===== config.mk =====
export PLATFORM = ihp-sg13g2
export DESIGN_NAME = train_sequencer
export DESIGN_NICKNAME = d
export VERILOG_FILES = /design/src/rtl/train_sequencer_pkg.sv /design/src/rtl/train_sequencer_class_match.sv /design/src/rtl/train_sequencer.sv
export SDC_FILE = /design/constraint.sdc
export NUM_CORES = 1
export LEC_CHECK = 0
export ABC_AREA = 1
export BUFFER_PORTS_ARGS = -buffer_cell sg13g2_buf_2
export CORE_MARGIN = 35
export CORE_UTILIZATION = 46
export CTS_CLUSTER_SIZE = 4
export DETAILED_ROUTE_END_ITERATION = 16
export PLACE_DENSITY = 0.78
export SKIP_LAST_GASP = 1
export SYNTH_ARGS = -nofsm -noshare
export SYNTH_HDL_FRONTEND = slang
export SYNTH_SLANG_ARGS = --single-unit

===== constraint.sdc =====
create_clock -name clk -period 1.3 [get_ports clk]
set_clock_uncertainty 0.1 [all_clocks]
set_input_delay 0.39 -clock clk [delete_from_list [all_inputs] [get_ports clk]]
set_output_delay 0.39 -clock clk [all_outputs]
set_load 0.005 [all_outputs]

===== src/rtl/train_sequencer_pkg.sv =====
// Shared types for the training sequencer: fixed-point sample type, its
// constants, the sequencer state enum and a threshold-side helper.
package train_sequencer_pkg;

    // Signed Q8.8 fixed-point value used by the MLP datapath.
    typedef logic signed [15:0] sfp;

    localparam sfp ONE  = 16'sh0100;
    localparam sfp HALF = 16'sh0080;

    typedef enum logic [1:0] {
        IDLE  = 2'd0,
        TRAIN = 2'd1,
        TEST  = 2'd2,
        DONE  = 2'd3
    } train_state_t;

    // True when a value lies strictly below the class-decision threshold.
    function automatic logic below(input sfp value, input sfp threshold);
        return value < threshold;
    endfunction

endpackage


===== src/rtl/train_sequencer_class_match.sv =====
// class_match: combinational check that every model output lies on the same
// side of the decision threshold as its label (signed comparisons).
module class_match
    import train_sequencer_pkg::*;
#(
    parameter int NUM_OUTPUTS = 1,
    parameter sfp THRESHOLD   = HALF
) (
    input  sfp [NUM_OUTPUTS-1:0] prediction,
    input  sfp [NUM_OUTPUTS-1:0] expected,
    output logic                 match
);

    // Any output on the wrong side of the threshold makes the example wrong.
    always_comb begin
        match = 1'b1;
        for (int k = 0; k < NUM_OUTPUTS; k++) begin
            if (below(prediction[k], THRESHOLD) != below(expected[k], THRESHOLD)) begin
                match = 1'b0;
            end else begin
                match = match;
            end
        end
    end

endmodule


===== src/rtl/train_sequencer.sv =====
// train_sequencer: steps a model through NUM_EPOCHS passes over the training
// split, then once over the test split, scoring each test example.
// Optional feature: define TRAIN_LR_DECAY_EN to halve the learning rate at
// every epoch boundary, floored at LR_MIN.
module train_sequencer
    import train_sequencer_pkg::*;
#(
    parameter int NUM_OUTPUTS = 1,
    parameter int NUM_TRAIN   = 600,
    parameter int NUM_TEST    = 400,
    parameter int NUM_EPOCHS  = 10,
    parameter int EXAMPLE_W   = 16,
    parameter sfp THRESHOLD   = HALF,
    parameter sfp LR_INIT     = ONE,
    parameter sfp LR_MIN      = sfp'(ONE >>> 6)
) (
    input  logic                               clk,
    input  logic                               rst,
    input  logic                               start,
    output logic                               req,
    input  logic                               ack,
    output logic [EXAMPLE_W-1:0]               example,
    output logic                               training,
    output sfp                                 learning_rate,
    input  sfp [NUM_OUTPUTS-1:0]               prediction,
    input  sfp [NUM_OUTPUTS-1:0]               expected,
    output logic [$clog2(NUM_EPOCHS+1)-1:0]    epoch,
    output logic [$clog2(NUM_TEST+1)-1:0]      correct,
    output logic                               busy,
    output logic                               done
);

    localparam int EPOCH_W   = $clog2(NUM_EPOCHS + 1);
    localparam int CORRECT_W = $clog2(NUM_TEST + 1);

    localparam logic [1:0] ST_IDLE  = IDLE;
    localparam logic [1:0] ST_TRAIN = TRAIN;
    localparam logic [1:0] ST_TEST  = TEST;
    localparam logic [1:0] ST_DONE  = DONE;

    localparam logic [EXAMPLE_W-1:0] LAST_TRAIN = EXAMPLE_W'(NUM_TRAIN - 1);
    localparam logic [EXAMPLE_W-1:0] FIRST_TEST = EXAMPLE_W'(NUM_TRAIN);
    localparam logic [EXAMPLE_W-1:0] LAST_TEST  = EXAMPLE_W'(NUM_TRAIN + NUM_TEST - 1);
    localparam logic [EPOCH_W-1:0]   LAST_EPOCH = EPOCH_W'(NUM_EPOCHS - 1);

`ifdef TRAIN_LR_DECAY_EN
    localparam logic DECAY_EN = 1'b1;
`else
    localparam logic DECAY_EN = 1'b0;
`endif

    logic [1:0]           state;
    logic [1:0]           state_nx;
    logic [EXAMPLE_W-1:0] example_nx;
    logic                 training_nx;
    sfp                   lr_nx;
    sfp                   lr_half;
    sfp                   lr_decayed;
    logic [EPOCH_W-1:0]   epoch_nx;
    logic [CORRECT_W-1:0] correct_nx;
    logic                 handshake;
    logic                 match;

    class_match #(
        .NUM_OUTPUTS (NUM_OUTPUTS),
        .THRESHOLD   (THRESHOLD)
    ) u_class_match (
        .prediction (prediction),
        .expected   (expected),
        .match      (match)
    );

    // Next-state, counter and learning-rate decisions for the run.
    always_comb begin
        state_nx    = state;
        example_nx  = example;
        training_nx = training;
        lr_nx       = learning_rate;
        epoch_nx    = epoch;
        correct_nx  = correct;
        handshake   = req & ack;
        lr_half     = learning_rate >>> 1;
        lr_decayed  = (lr_half < LR_MIN) ? LR_MIN : lr_half;

        case (state)
            ST_IDLE, ST_DONE: begin
                if (start) begin
                    state_nx    = ST_TRAIN;
                    example_nx  = {EXAMPLE_W{1'b0}};
                    epoch_nx    = {EPOCH_W{1'b0}};
                    correct_nx  = {CORRECT_W{1'b0}};
                    training_nx = 1'b1;
                    lr_nx       = LR_INIT;
                end else begin
                    state_nx = state;
                end
            end
            ST_TRAIN: begin
                if (handshake) begin
                    if (example == LAST_TRAIN) begin
                        if (epoch == LAST_EPOCH) begin
                            // Last training example: move to the held-out split.
                            state_nx    = ST_TEST;
                            example_nx  = FIRST_TEST;
                            training_nx = 1'b0;
                        end else begin
                            example_nx = {EXAMPLE_W{1'b0}};
                            epoch_nx   = epoch + EPOCH_W'(1);
                            lr_nx      = DECAY_EN ? lr_decayed : learning_rate;
                        end
                    end else begin
                        example_nx = example + EXAMPLE_W'(1);
                    end
                end else begin
                    example_nx = example;
                end
            end
            ST_TEST: begin
                if (handshake) begin
                    if (match) begin
                        correct_nx = correct + CORRECT_W'(1);
                    end else begin
                        correct_nx = correct;
                    end
                    example_nx = example + EXAMPLE_W'(1);
                    if (example == LAST_TEST) begin
                        state_nx = ST_DONE;
                    end else begin
                        state_nx = ST_TEST;
                    end
                end else begin
                    example_nx = example;
                end
            end
            default: begin
                state_nx = ST_IDLE;
            end
        endcase
    end

    // State and output registers; status flags are registered from the next state.
    always_ff @(posedge clk or posedge rst) begin
        if (rst) begin
            state         <= ST_IDLE;
            req           <= 1'b0;
            example       <= {EXAMPLE_W{1'b0}};
            training      <= 1'b0;
            learning_rate <= LR_INIT;
            epoch         <= {EPOCH_W{1'b0}};
            correct       <= {CORRECT_W{1'b0}};
            busy          <= 1'b0;
            done          <= 1'b0;
        end else begin
            state         <= state_nx;
            req           <= (state_nx == ST_TRAIN) || (state_nx == ST_TEST);
            example       <= example_nx;
            training      <= training_nx;
            learning_rate <= lr_nx;
            epoch         <= epoch_nx;
            correct       <= correct_nx;
            busy          <= (state_nx == ST_TRAIN) || (state_nx == ST_TEST);
            done          <= (state_nx == ST_DONE);
        end
    end

endmodule


==> results of run 1 <==
## critical path: stages, from the launching register on
cell and delay, ps:
dfrbpq_2 190, inv_1 50, nand4_1 170, nor3_2 170, nand3_1 120, inv_1 70, a21oi_1 120, xnor2_1 130
## power by group
part | switching [mW] | internal (mW)
sequential | 0.0670 | 1.61
clock | 0.266 | 0.267
combinational | 0.316 | 0.252
total | 0.649 | 2.13
## worst paths after layout
path / startpoint / end / slack, ps / cells after the start
worst max-delay path: example[15] / busy / 30 / 7
worst min-delay path: training / training / 190 / 2
worst max register to register: example[15] / busy / 30 / 7
worst min register to register: training / training / 190 / 2
max in group asynchronous: rst / example[3] / 420 / 4
min in group asynchronous: rst / state[1] / 410 / 2
## stage by stage
| step | hold slack, ps | setup WS (ps) | std cells | util | area, um^2 |
|---|---|---|---|---|---|
| detailed placement | 181 | -100 | 376 | 0.608 | 4510 |
| floorplan | 174 | 12.5 | 295 | - | 3780 |
| global route | 219 | -38.4 | 408 | 0.654 | 4860 |
| finish | 193 | 32.5 | 408 | 0.654 | 4860 |
| global placement | 183 | -47.8 | 376 | 0.608 | 4510 |
| CTS | 196 | 0.738 | 394 | 0.633 | 4700 |
## metal layers
layer	routed length, um	part of all wire
Metal2	4820	0.50
Metal3	4590	0.47
Metal4	259	0.027
Metal5	11	0.0011
## cell usage in the layout, fill, tap and decap left out
cell type / synthesis / final
buf_2: 0 / 65
nand2_1: 60 / 58
buf_1: 17 / 48
inv_1: 38 / 40
dfrbpq_1: 34 / 27
nor2_1: 28 / 26
nand3_1: 19 / 19
a21oi_1: 18 / 17
o21ai_1: 16 / 16
tielo: 1 / 15
nand4_1: 10 / 10
buf_4: 0 / 9
dfrbpq_2: 0 / 7
nand2_2: 4 / 6
inv_2: 2 / 6
nor2b_1: 6 / 6
nor3_2: 4 / 5
nor3_1: 6 / 5
nor2_2: 1 / 3
nand2b_1: 3 / 3
xnor2_1: 3 / 3
a22oi_1: 3 / 3
buf_8: 1 / 3
a21oi_2: 1 / 2
and2_1: 1 / 1
nor2b_2: 1 / 1
inv_4: 1 / 1
nand3b_1: 1 / 1
and3_1: 1 / 1
tiehi: 1 / 1
## cell families after synthesis
logic type      synth area share
simple gates               0.332
buf+inv                    0.103
compound gates            0.0966
flops                      0.452
xor+xnor                  0.0118
other cells              0.00394
## cells in the mapped netlist, types with 4 or more instances
cell type  count  area share
a21oi_1       18       0.044
buf_1         17       0.034
dfrbpq_1      34        0.45
inv_1         38       0.056
nand2_1       60        0.12
nand2_2        4       0.012
nand3_1       19       0.047
nand4_1       10       0.030
nor2_1        28       0.055
nor2b_1        6       0.015
nor3_1         6       0.015
nor3_2         4       0.018
o21ai_1       16       0.039
## area by class of cell
type | count | area, um^2 | area share
clock inverters | 6 | 32.7 | 0.00673
clock buffers | 9 | 131 | 0.0269
repair buffers | 116 | 1010 | 0.208
inverters | 41 | 240 | 0.0493
tie cells | 16 | 116 | 0.0239
flip-flops and latches | 34 | 1680 | 0.346
multi-input cells | 186 | 1650 | 0.340
## sequential cells by signal (all words and copies together), names as in the netlist
register / cells
example: 16
busy: 1
correct: 9
done: 1
epoch: 4
training: 1
state: 2
## timing repair
| item | 4_1_cts | 5_1_grt |
|---|---|---|
| setup buffers | 3 | 14 |
| pin swaps | 2 | 7 |
| gates cloned | 0 | 0 |
| endpoints found under the hold margin | 0 | 0 |
| gates resized for setup | 0 | 20 |
| setup endpoints to repair | 11 | 29 |
==> impl_metrics.yaml, run 1 <==
outcome:
  status: "complete, no violations"
final_layout:
  n_antenna_cell: 0
  fin_nets: 440
  fillers: 424
  area_growth_pct: 31.9
  drive_above_1_share: 0.265
die:
  core_area_mm2: 0.00742
  rows: 22
  ioPinCount: 85
  die_h_um: 159
  die_w_um: 159
  dieArea_mm2: 0.0254
  tap-cell-count: 0
  start_util: 0.496
yosys:
  synth.avg_cell_area_um2: 13.1
  ys_types: 27
  dominantRegCellSynth: "dfrbpq_1"
  ys_warn_count: 1
  synth-seq-cells: 34
  syn_area_mm2: 0.00368
  yosysSeqAreaShare: 0.452
  syn_inst: 281
clock_network:
  clock_sinks: 34
  hold_buffers: 0
  clk_pin_slew_ps: 40
  clk_latency_ps: 230
  numCtsBuffers: 9
  cts_tree: "done"
  htree_levels: 3
  clockBufferDepth: 2
  cts-root-buf: "buf_4"
setup_path:
  crit_required_ps: 1300
  start_kind: "register"
  crit_path_max_fanout: 4
  crit_arrival_ps: 1260
  cp-end-kind: "register"
  crit_type: "register to register"
global_route:
  top_usage_layer: "Metal2"
  grt_pass1_wl_um: 14000
  grt_use_total: 0.0493
  metal3_usage: 0.0866
  grt-ovfl-total: 0
  grtUsagemetal2: 0.113
  metal4_usage: 0
  grt_pass1_vias: 2108
  grt_antenna_before_repair: 0
  grt_max_degree: 9
drt:
  drcViolationCount: 0
  routed_wl_um: 9680
  ant_nets: 0
  dr.pass1.iters: 4
  dr.first_iter.drc_count: 108
  dr_total_vias: 2170
  avgRoutedWirePerCell_um: 23.7
  avgViaCountPerCell: 5.32
sta:
  min_period_ps: 1270
  drv_fanout: 0
  finalSetupViolations: 0
  max_freq_mhz: 789
  worst_pin_slew_ps: 189
  finalSetupTns_ps: 0
  hold_viol_final: 0
  fin_crit_sh: 0.975
  drv_slew: 0
  relSlewSlack: 0.925
  rsz0062_at_grt: "yes"
power:
  ir_drop_mv: 4.45
  p_per_area_mw_per_mm2: 572
  p_leak_nw: 180
  fin_total_pwr_mw: 2.78
place:
  portBuffers: 54
  dp_hpwl_um: 7830
  routabilityCongestion: 0.576
min_path:
  hold_path_class: "register to register"
job:
  maxCapViolCount: 0
Note: power is estimated with default switching activity, not from simulation.
==> inputs of run 2 (changes only) <==
CORE_UTILIZATION = 45   (was 46)
PLACE_DENSITY = 0.77   (was 0.78)
==> run 2 against run 1 <==
The flow now finishes with violations (negative setup slack); fmax fell by 3.1%; sequential power about the same; worst hold slack better by 8.0 ps; sequential share of layout area up 0.46 points; utilization down 4.3 points; critical path depth grew 4; combinational power is 13% lower; critical path type unchanged; highest routed layer is now Metal4.
==> impl_metrics.yaml, run 2 (same netlist as run 1, synthesis figures left out) <==
setup_path:
  worst-path-buf-inv: 8
  crit_family: "buffers and inverters"
  crit_top_cell: "buf_1"
  cp-end-kind: "register"
  start_kind: "register"
  crit_type: "register to register"
  crit_arrival_ps: 1320
  path_cells: "nand3_1 -> buf_1 -> buf_1 -> buf_1 -> buf_1 -> buf_1 -> buf_1 -> buf_1 -> buf_1 -> nand3_1 -> o21ai_1"
  cp.depth: 11
  crit_required_ps: 1310
  crit_path_max_fanout: 6
  slowest_stage: "dfrbpq_2"
  max_stage_delay_ps: 220
  ff2ff_path_depth: 11
final_layout:
  area_growth_pct: 30.2
  fin_nets: 435
  fillers: 440
  layout_common_cells: "59 x buf_2, 58 x nand2_1, 50 x buf_1"
  reg_top3: "example (16), correct (9), epoch (4)"
  regArea_mm2: 0.00168
  largest-register: "example"
  multiInputGateArea_mm2: 0.00165
  stdcell_count: 403
  postLayoutCellArea_mm2: 0.00479
  drive_above_1_share: 0.251
  layout_commonest_cell: "buf_2"
  n_antenna_cell: 0
  largest_register_ffs: 16
global_route:
  grt_pass1_vias: 1980
  grt-ovfl-total: 0
  grt_antenna_before_repair: 0
  grt_max_degree: 9
  grt_use_total: 0.0461
  grt_pass1_wl_um: 13100
clock_network:
  htree_levels: 3
  hold_buffers: 0
  clockBufferDepth: 2
  clock_sinks: 34
  clk_latency_ps: 220
  cts_tree: "done"
  cts-root-buf: "buf_4"
  numCtsBuffers: 9
  clk_pin_slew_ps: 40
place:
  preCtsSetupSlack_ps: -77.6
  dp_hpwl_um: 7350
  placed_cell_area_mm2: 0.00443
  dp_cells: 367
  portBuffers: 54
  routabilityCongestion: 0.592
die:
  die_h_um: 160
  rows: 23
  ioPinCount: 85
  core_area_mm2: 0.00785
  dieArea_mm2: 0.0257
  tap-cell-count: 0
  start_util: 0.469
  die_w_um: 160
power:
  clkPwrFrac: 0.191
  seqPwrFrac: 0.626
  combPwrFrac: 0.183
  p_leak_nw: 213
  swShare: 0.227
  p_int_mw: 2.09
  p_per_area_mw_per_mm2: 563
  netSwitchingPower_mw: 0.611
  ir_drop_mv: 4.71
drt:
  avgRoutedWirePerCell_um: 22.9
  ant_nets: 0
  avgViaCountPerCell: 5.20
  dr_total_vias: 2096
  routed_wl_um: 9230
  dr.first_iter.drc_count: 108
  dr.pass1.iters: 4
  drcViolationCount: 0
min_path:
  holdPathStages: 2
  hold_path_class: "register to register"
sta:
  max_freq_mhz: 764
  min_period_ps: 1310
  worst_slack_ps: -8.31
  finalSetupViolations: 1
  relSlewSlack: 0.904
  drv_slew: 0
  worst_pin_slew_ps: 242
  fin_crit_sh: 1.01
  drv_fanout: 0
  rsz0062_at_grt: "yes"
  hold_viol_final: 0
  hold_slack_ps: 201
outcome:
  violations: "negative setup slack"
  status: "complete, but fails checks"
job:
  maxCapViolCount: 0
[run 2: cell types whose count changed in the layout (fill, tap and decap cells not counted)]
cell / delta
a21oi_1: +1
a21oi_2: -1
buf_1: +2
buf_2: -6
buf_8: -1
inv_1: +1
inv_2: -1
nor2_1: -2
nor2_2: +2
[run 2: final timing paths]
check | slack (ps) | start | endpoint
min reg2reg | 200 | correct[3] | correct[3]
max | -8 | correct[0] | correct[2]
max reg2reg | -8 | correct[0] | correct[2]
min in group asynchronous | 480 | rst | example[0]
min | 200 | correct[3] | correct[3]
max in group asynchronous | 430 | rst | correct[4]
[run 2: power by group through the flow]
| stage | clock network (mW) | registers [mW] | logic [mW] |
|---|---|---|---|
| 2_1_floorplan | 0 | 1.69 | 0.241 |
| 6_report | 0.515 | 1.69 | 0.494 |
| 4_1_cts | 0.529 | 1.68 | 0.490 |
| 5_1_grt | 0.572 | 1.70 | 0.563 |
| 3_3_place_gp | 0 | 1.69 | 0.474 |
| 3_5_place_dp | 0 | 1.70 | 0.483 |
[run 2: stage by stage]
stage | power (mW) | setup TNS, ps | utilization
floorplan | 1.93 | 0 | -
global placement | 2.17 | -608 | 0.564
detailed placement | 2.18 | -799 | 0.564
CTS | 2.70 | 0 | 0.585
global route | 2.84 | -541 | 0.611
finish | 2.70 | -8.31 | 0.611
[run 2: layout make-up]
cell class | count | share of cell area
timing repair buffer | 111 | 0.197
tie | 16 | 0.0242
clock buffer | 9 | 0.0273
sequential | 34 | 0.350
multi-input combinational | 186 | 0.345
clock inverter | 6 | 0.00682
inverter | 41 | 0.0496
[run 2: timing repair]
| action | 4_1_cts | 5_1_grt |
|---|---|---|
| resized for setup | 0 | 18 |
| setup endpoints to repair | 0 | 28 |
| setup buffers | 0 | 21 |
[run 2: layer usage]
layer   GRT usage  up-vias  wire, um
Metal5          0        -         0
Metal1          -     1141         -
Metal3     0.0806       56      4330
Metal4    0.00136        0       356
Metal2      0.105      899      4550
[run 2: worst reg2reg max path: stages (launching register included)]
cell and delay (ps):
dfrbpq_2 220, nand3_1 160, buf_1 110, buf_1 70
buf_1 70, buf_1 70, buf_1 70, buf_1 80
buf_1 70, buf_1 70, nand3_1 40, o21ai_1 60
==> inputs of run 3 (changes only) <==
SETUP_SLACK_MARGIN = 0.05   (was not set)
clock period = 1.05 ns   (was 1.3 ns; I/O delays follow)
==> run 3 against run 2 <==
The flow still finishes with violations (negative setup slack); setup slack lost 270 ps; fmax shrank 1.7%; critical path depth shrank 1; sequential cell count is the same; highest routed layer unchanged; clock power grew 29%; largest cell class is now non-clock buffers; critical endpoint is now example[12].
==> impl_metrics.yaml, run 3 (same netlist as run 1, synthesis figures left out) <==
outcome:
  status: "complete, but fails checks"
  violations: "negative setup slack"
clock_network:
  clk_pin_slew_ps: 40
  htree_levels: 3
  hold_buffers: 0
  clk_latency_ps: 230
  cts-root-buf: "buf_4"
  clock_sinks: 34
  numCtsBuffers: 9
  cts_tree: "done"
  clockBufferDepth: 2
min_path:
  hold_path_class: "register to register"
  hp-start: "correct[7]"
die:
  core_area_mm2: 0.00785
  die_h_um: 160
  tap-cell-count: 0
  die_w_um: 160
  start_util: 0.469
  ioPinCount: 85
  rows: 23
  dieArea_mm2: 0.0257
place:
  dp_hpwl_um: 8240
  portBuffers: 54
  placed_cell_area_mm2: 0.00496
  routabilityCongestion: 0.577
  preCtsSetupSlack_ps: -287
final_layout:
  largest-register: "example"
  layout_commonest_cell: "buf_1"
  layout_common_cells: "104 x buf_1, 66 x buf_2, 41 x nand2_1"
  fin_nets: 521
  largest_register_ffs: 16
  n_antenna_cell: 0
  fillers: 322
  area_growth_pct: 63.3
  reg_top3: "example (16), correct (9), epoch (4)"
  postLayoutCellArea_mm2: 0.00601
  drive_above_1_share: 0.376
setup_path:
  timing.critical_path.to: "example[12]"
  worstReg2RegStart: "example[0]"
  critPathLaunch: "example[0]"
  ff2ff_path_depth: 10
  r2r_slack_ps: -280
  crit_required_ps: 1060
  crit_path_max_fanout: 3
  crit_type: "register to register"
  start_kind: "register"
  timing.rr.end: "example[12]"
  cp-end-kind: "register"
  crit_arrival_ps: 1340
drt:
  avgViaCountPerCell: 5.43
  dr_total_vias: 2662
  routed_wl_um: 12200
  ant_nets: 0
  drcViolationCount: 0
  dr.first_iter.drc_count: 167
  avgRoutedWirePerCell_um: 24.9
  dr.pass1.iters: 4
sta:
  fin_crit_sh: 1.27
  relSlewSlack: 0.911
  drv_fanout: 0
  finalSetupTns_ps: -6970
  rsz0062_at_grt: "yes"
  drv_slew: 0
  max_freq_mhz: 751
  min_period_ps: 1330
  worst_slack_ps: -281
  worst_pin_slew_ps: 224
  finalSetupViolations: 36
  hold_viol_final: 0
power:
  p_leak_nw: 170
  p_per_area_mw_per_mm2: 672
  ir_drop_mv: 8.13
global_route:
  grt_pass1_vias: 2468
  grt_use_total: 0.0556
  grt_antenna_before_repair: 0
  grt_max_degree: 9
  grt_pass1_wl_um: 16300
  grt-ovfl-total: 0
job:
  maxCapViolCount: 0
[run 3: changes by cell type in the layout (fill, tap and decap cells not counted), moves of 7 or more]
| cell | before | now |
|---|---|---|
| buf_8 | 2 | 26 |
| dfrbpq_1 | 27 | 16 |
| buf_2 | 59 | 66 |
| nand2_1 | 58 | 41 |
| nand2_2 | 6 | 23 |
| inv_1 | 41 | 31 |
| inv_2 | 5 | 13 |
| dfrbpq_2 | 7 | 18 |
| buf_1 | 50 | 104 |
[run 3: worst max-delay path, stage by stage, from the launching register on]
cell and delay [ps]:
dfrbpq_2 200, nand2_2 80, nor3_2 120, nand4_1 130
buf_2 120, buf_1 70, nor2_2 80, nand3_1 90
nand2_1 60, nand3_1 100, nand2_1 50
[run 3: final cells by class]
| cell class | count | area [um^2] | area share |
|---|---|---|---|
| repair buffers | 197 | 1990 | 0.331 |
| multi-input cells | 186 | 1770 | 0.294 |
| flip-flops and latches | 34 | 1700 | 0.282 |
| inverters | 41 | 270 | 0.0450 |
| clock buffers | 10 | 138 | 0.0229 |
| tie cells | 16 | 116 | 0.0193 |
| clock inverters | 6 | 32.7 | 0.00543 |
[run 3: routing by layer]
layer | wire [um] | global-route usage | part of all wire
Metal4 | 912 | 0.000678 | 0.075
Metal3 | 5340 | 0.0925 | 0.44
Metal2 | 5940 | 0.133 | 0.49
Metal5 | 0 | 0 | 0
[run 3: power breakdown]
group	internal, mW	switching, mW
Sequential	2.01	0.106
Clock	0.341	0.321
Combinational	0.726	0.531
Total	3.08	0.959
[run 3: worst min path at each step]
stage,end,slack (ps),depth (start not counted)
2_1_floorplan,training,170,2
3_3_place_gp,training,180,2
3_5_place_dp,correct[6],190,2
4_1_cts,correct[8],210,2
5_1_grt,training,230,2
6_report,correct[7],210,2
[run 3: per-stage QoR]
stage	power (mW)	hold WS, ps	utilization	cells
after floorplan	2.42	174	-	295
after global placement	2.84	178	0.632	430
after detailed placement	2.87	193	0.632	430
after CTS	3.75	208	0.721	478
after global routing	4.22	227	0.766	490
final	4.04	207	0.766	490
[run 3: what timing repair did]
action                     in CTS  in global routing
setup endpoints to repair      57                 60
pin swaps                      19                 14
gates resized for setup        62                 42
setup buffers                  34                 20
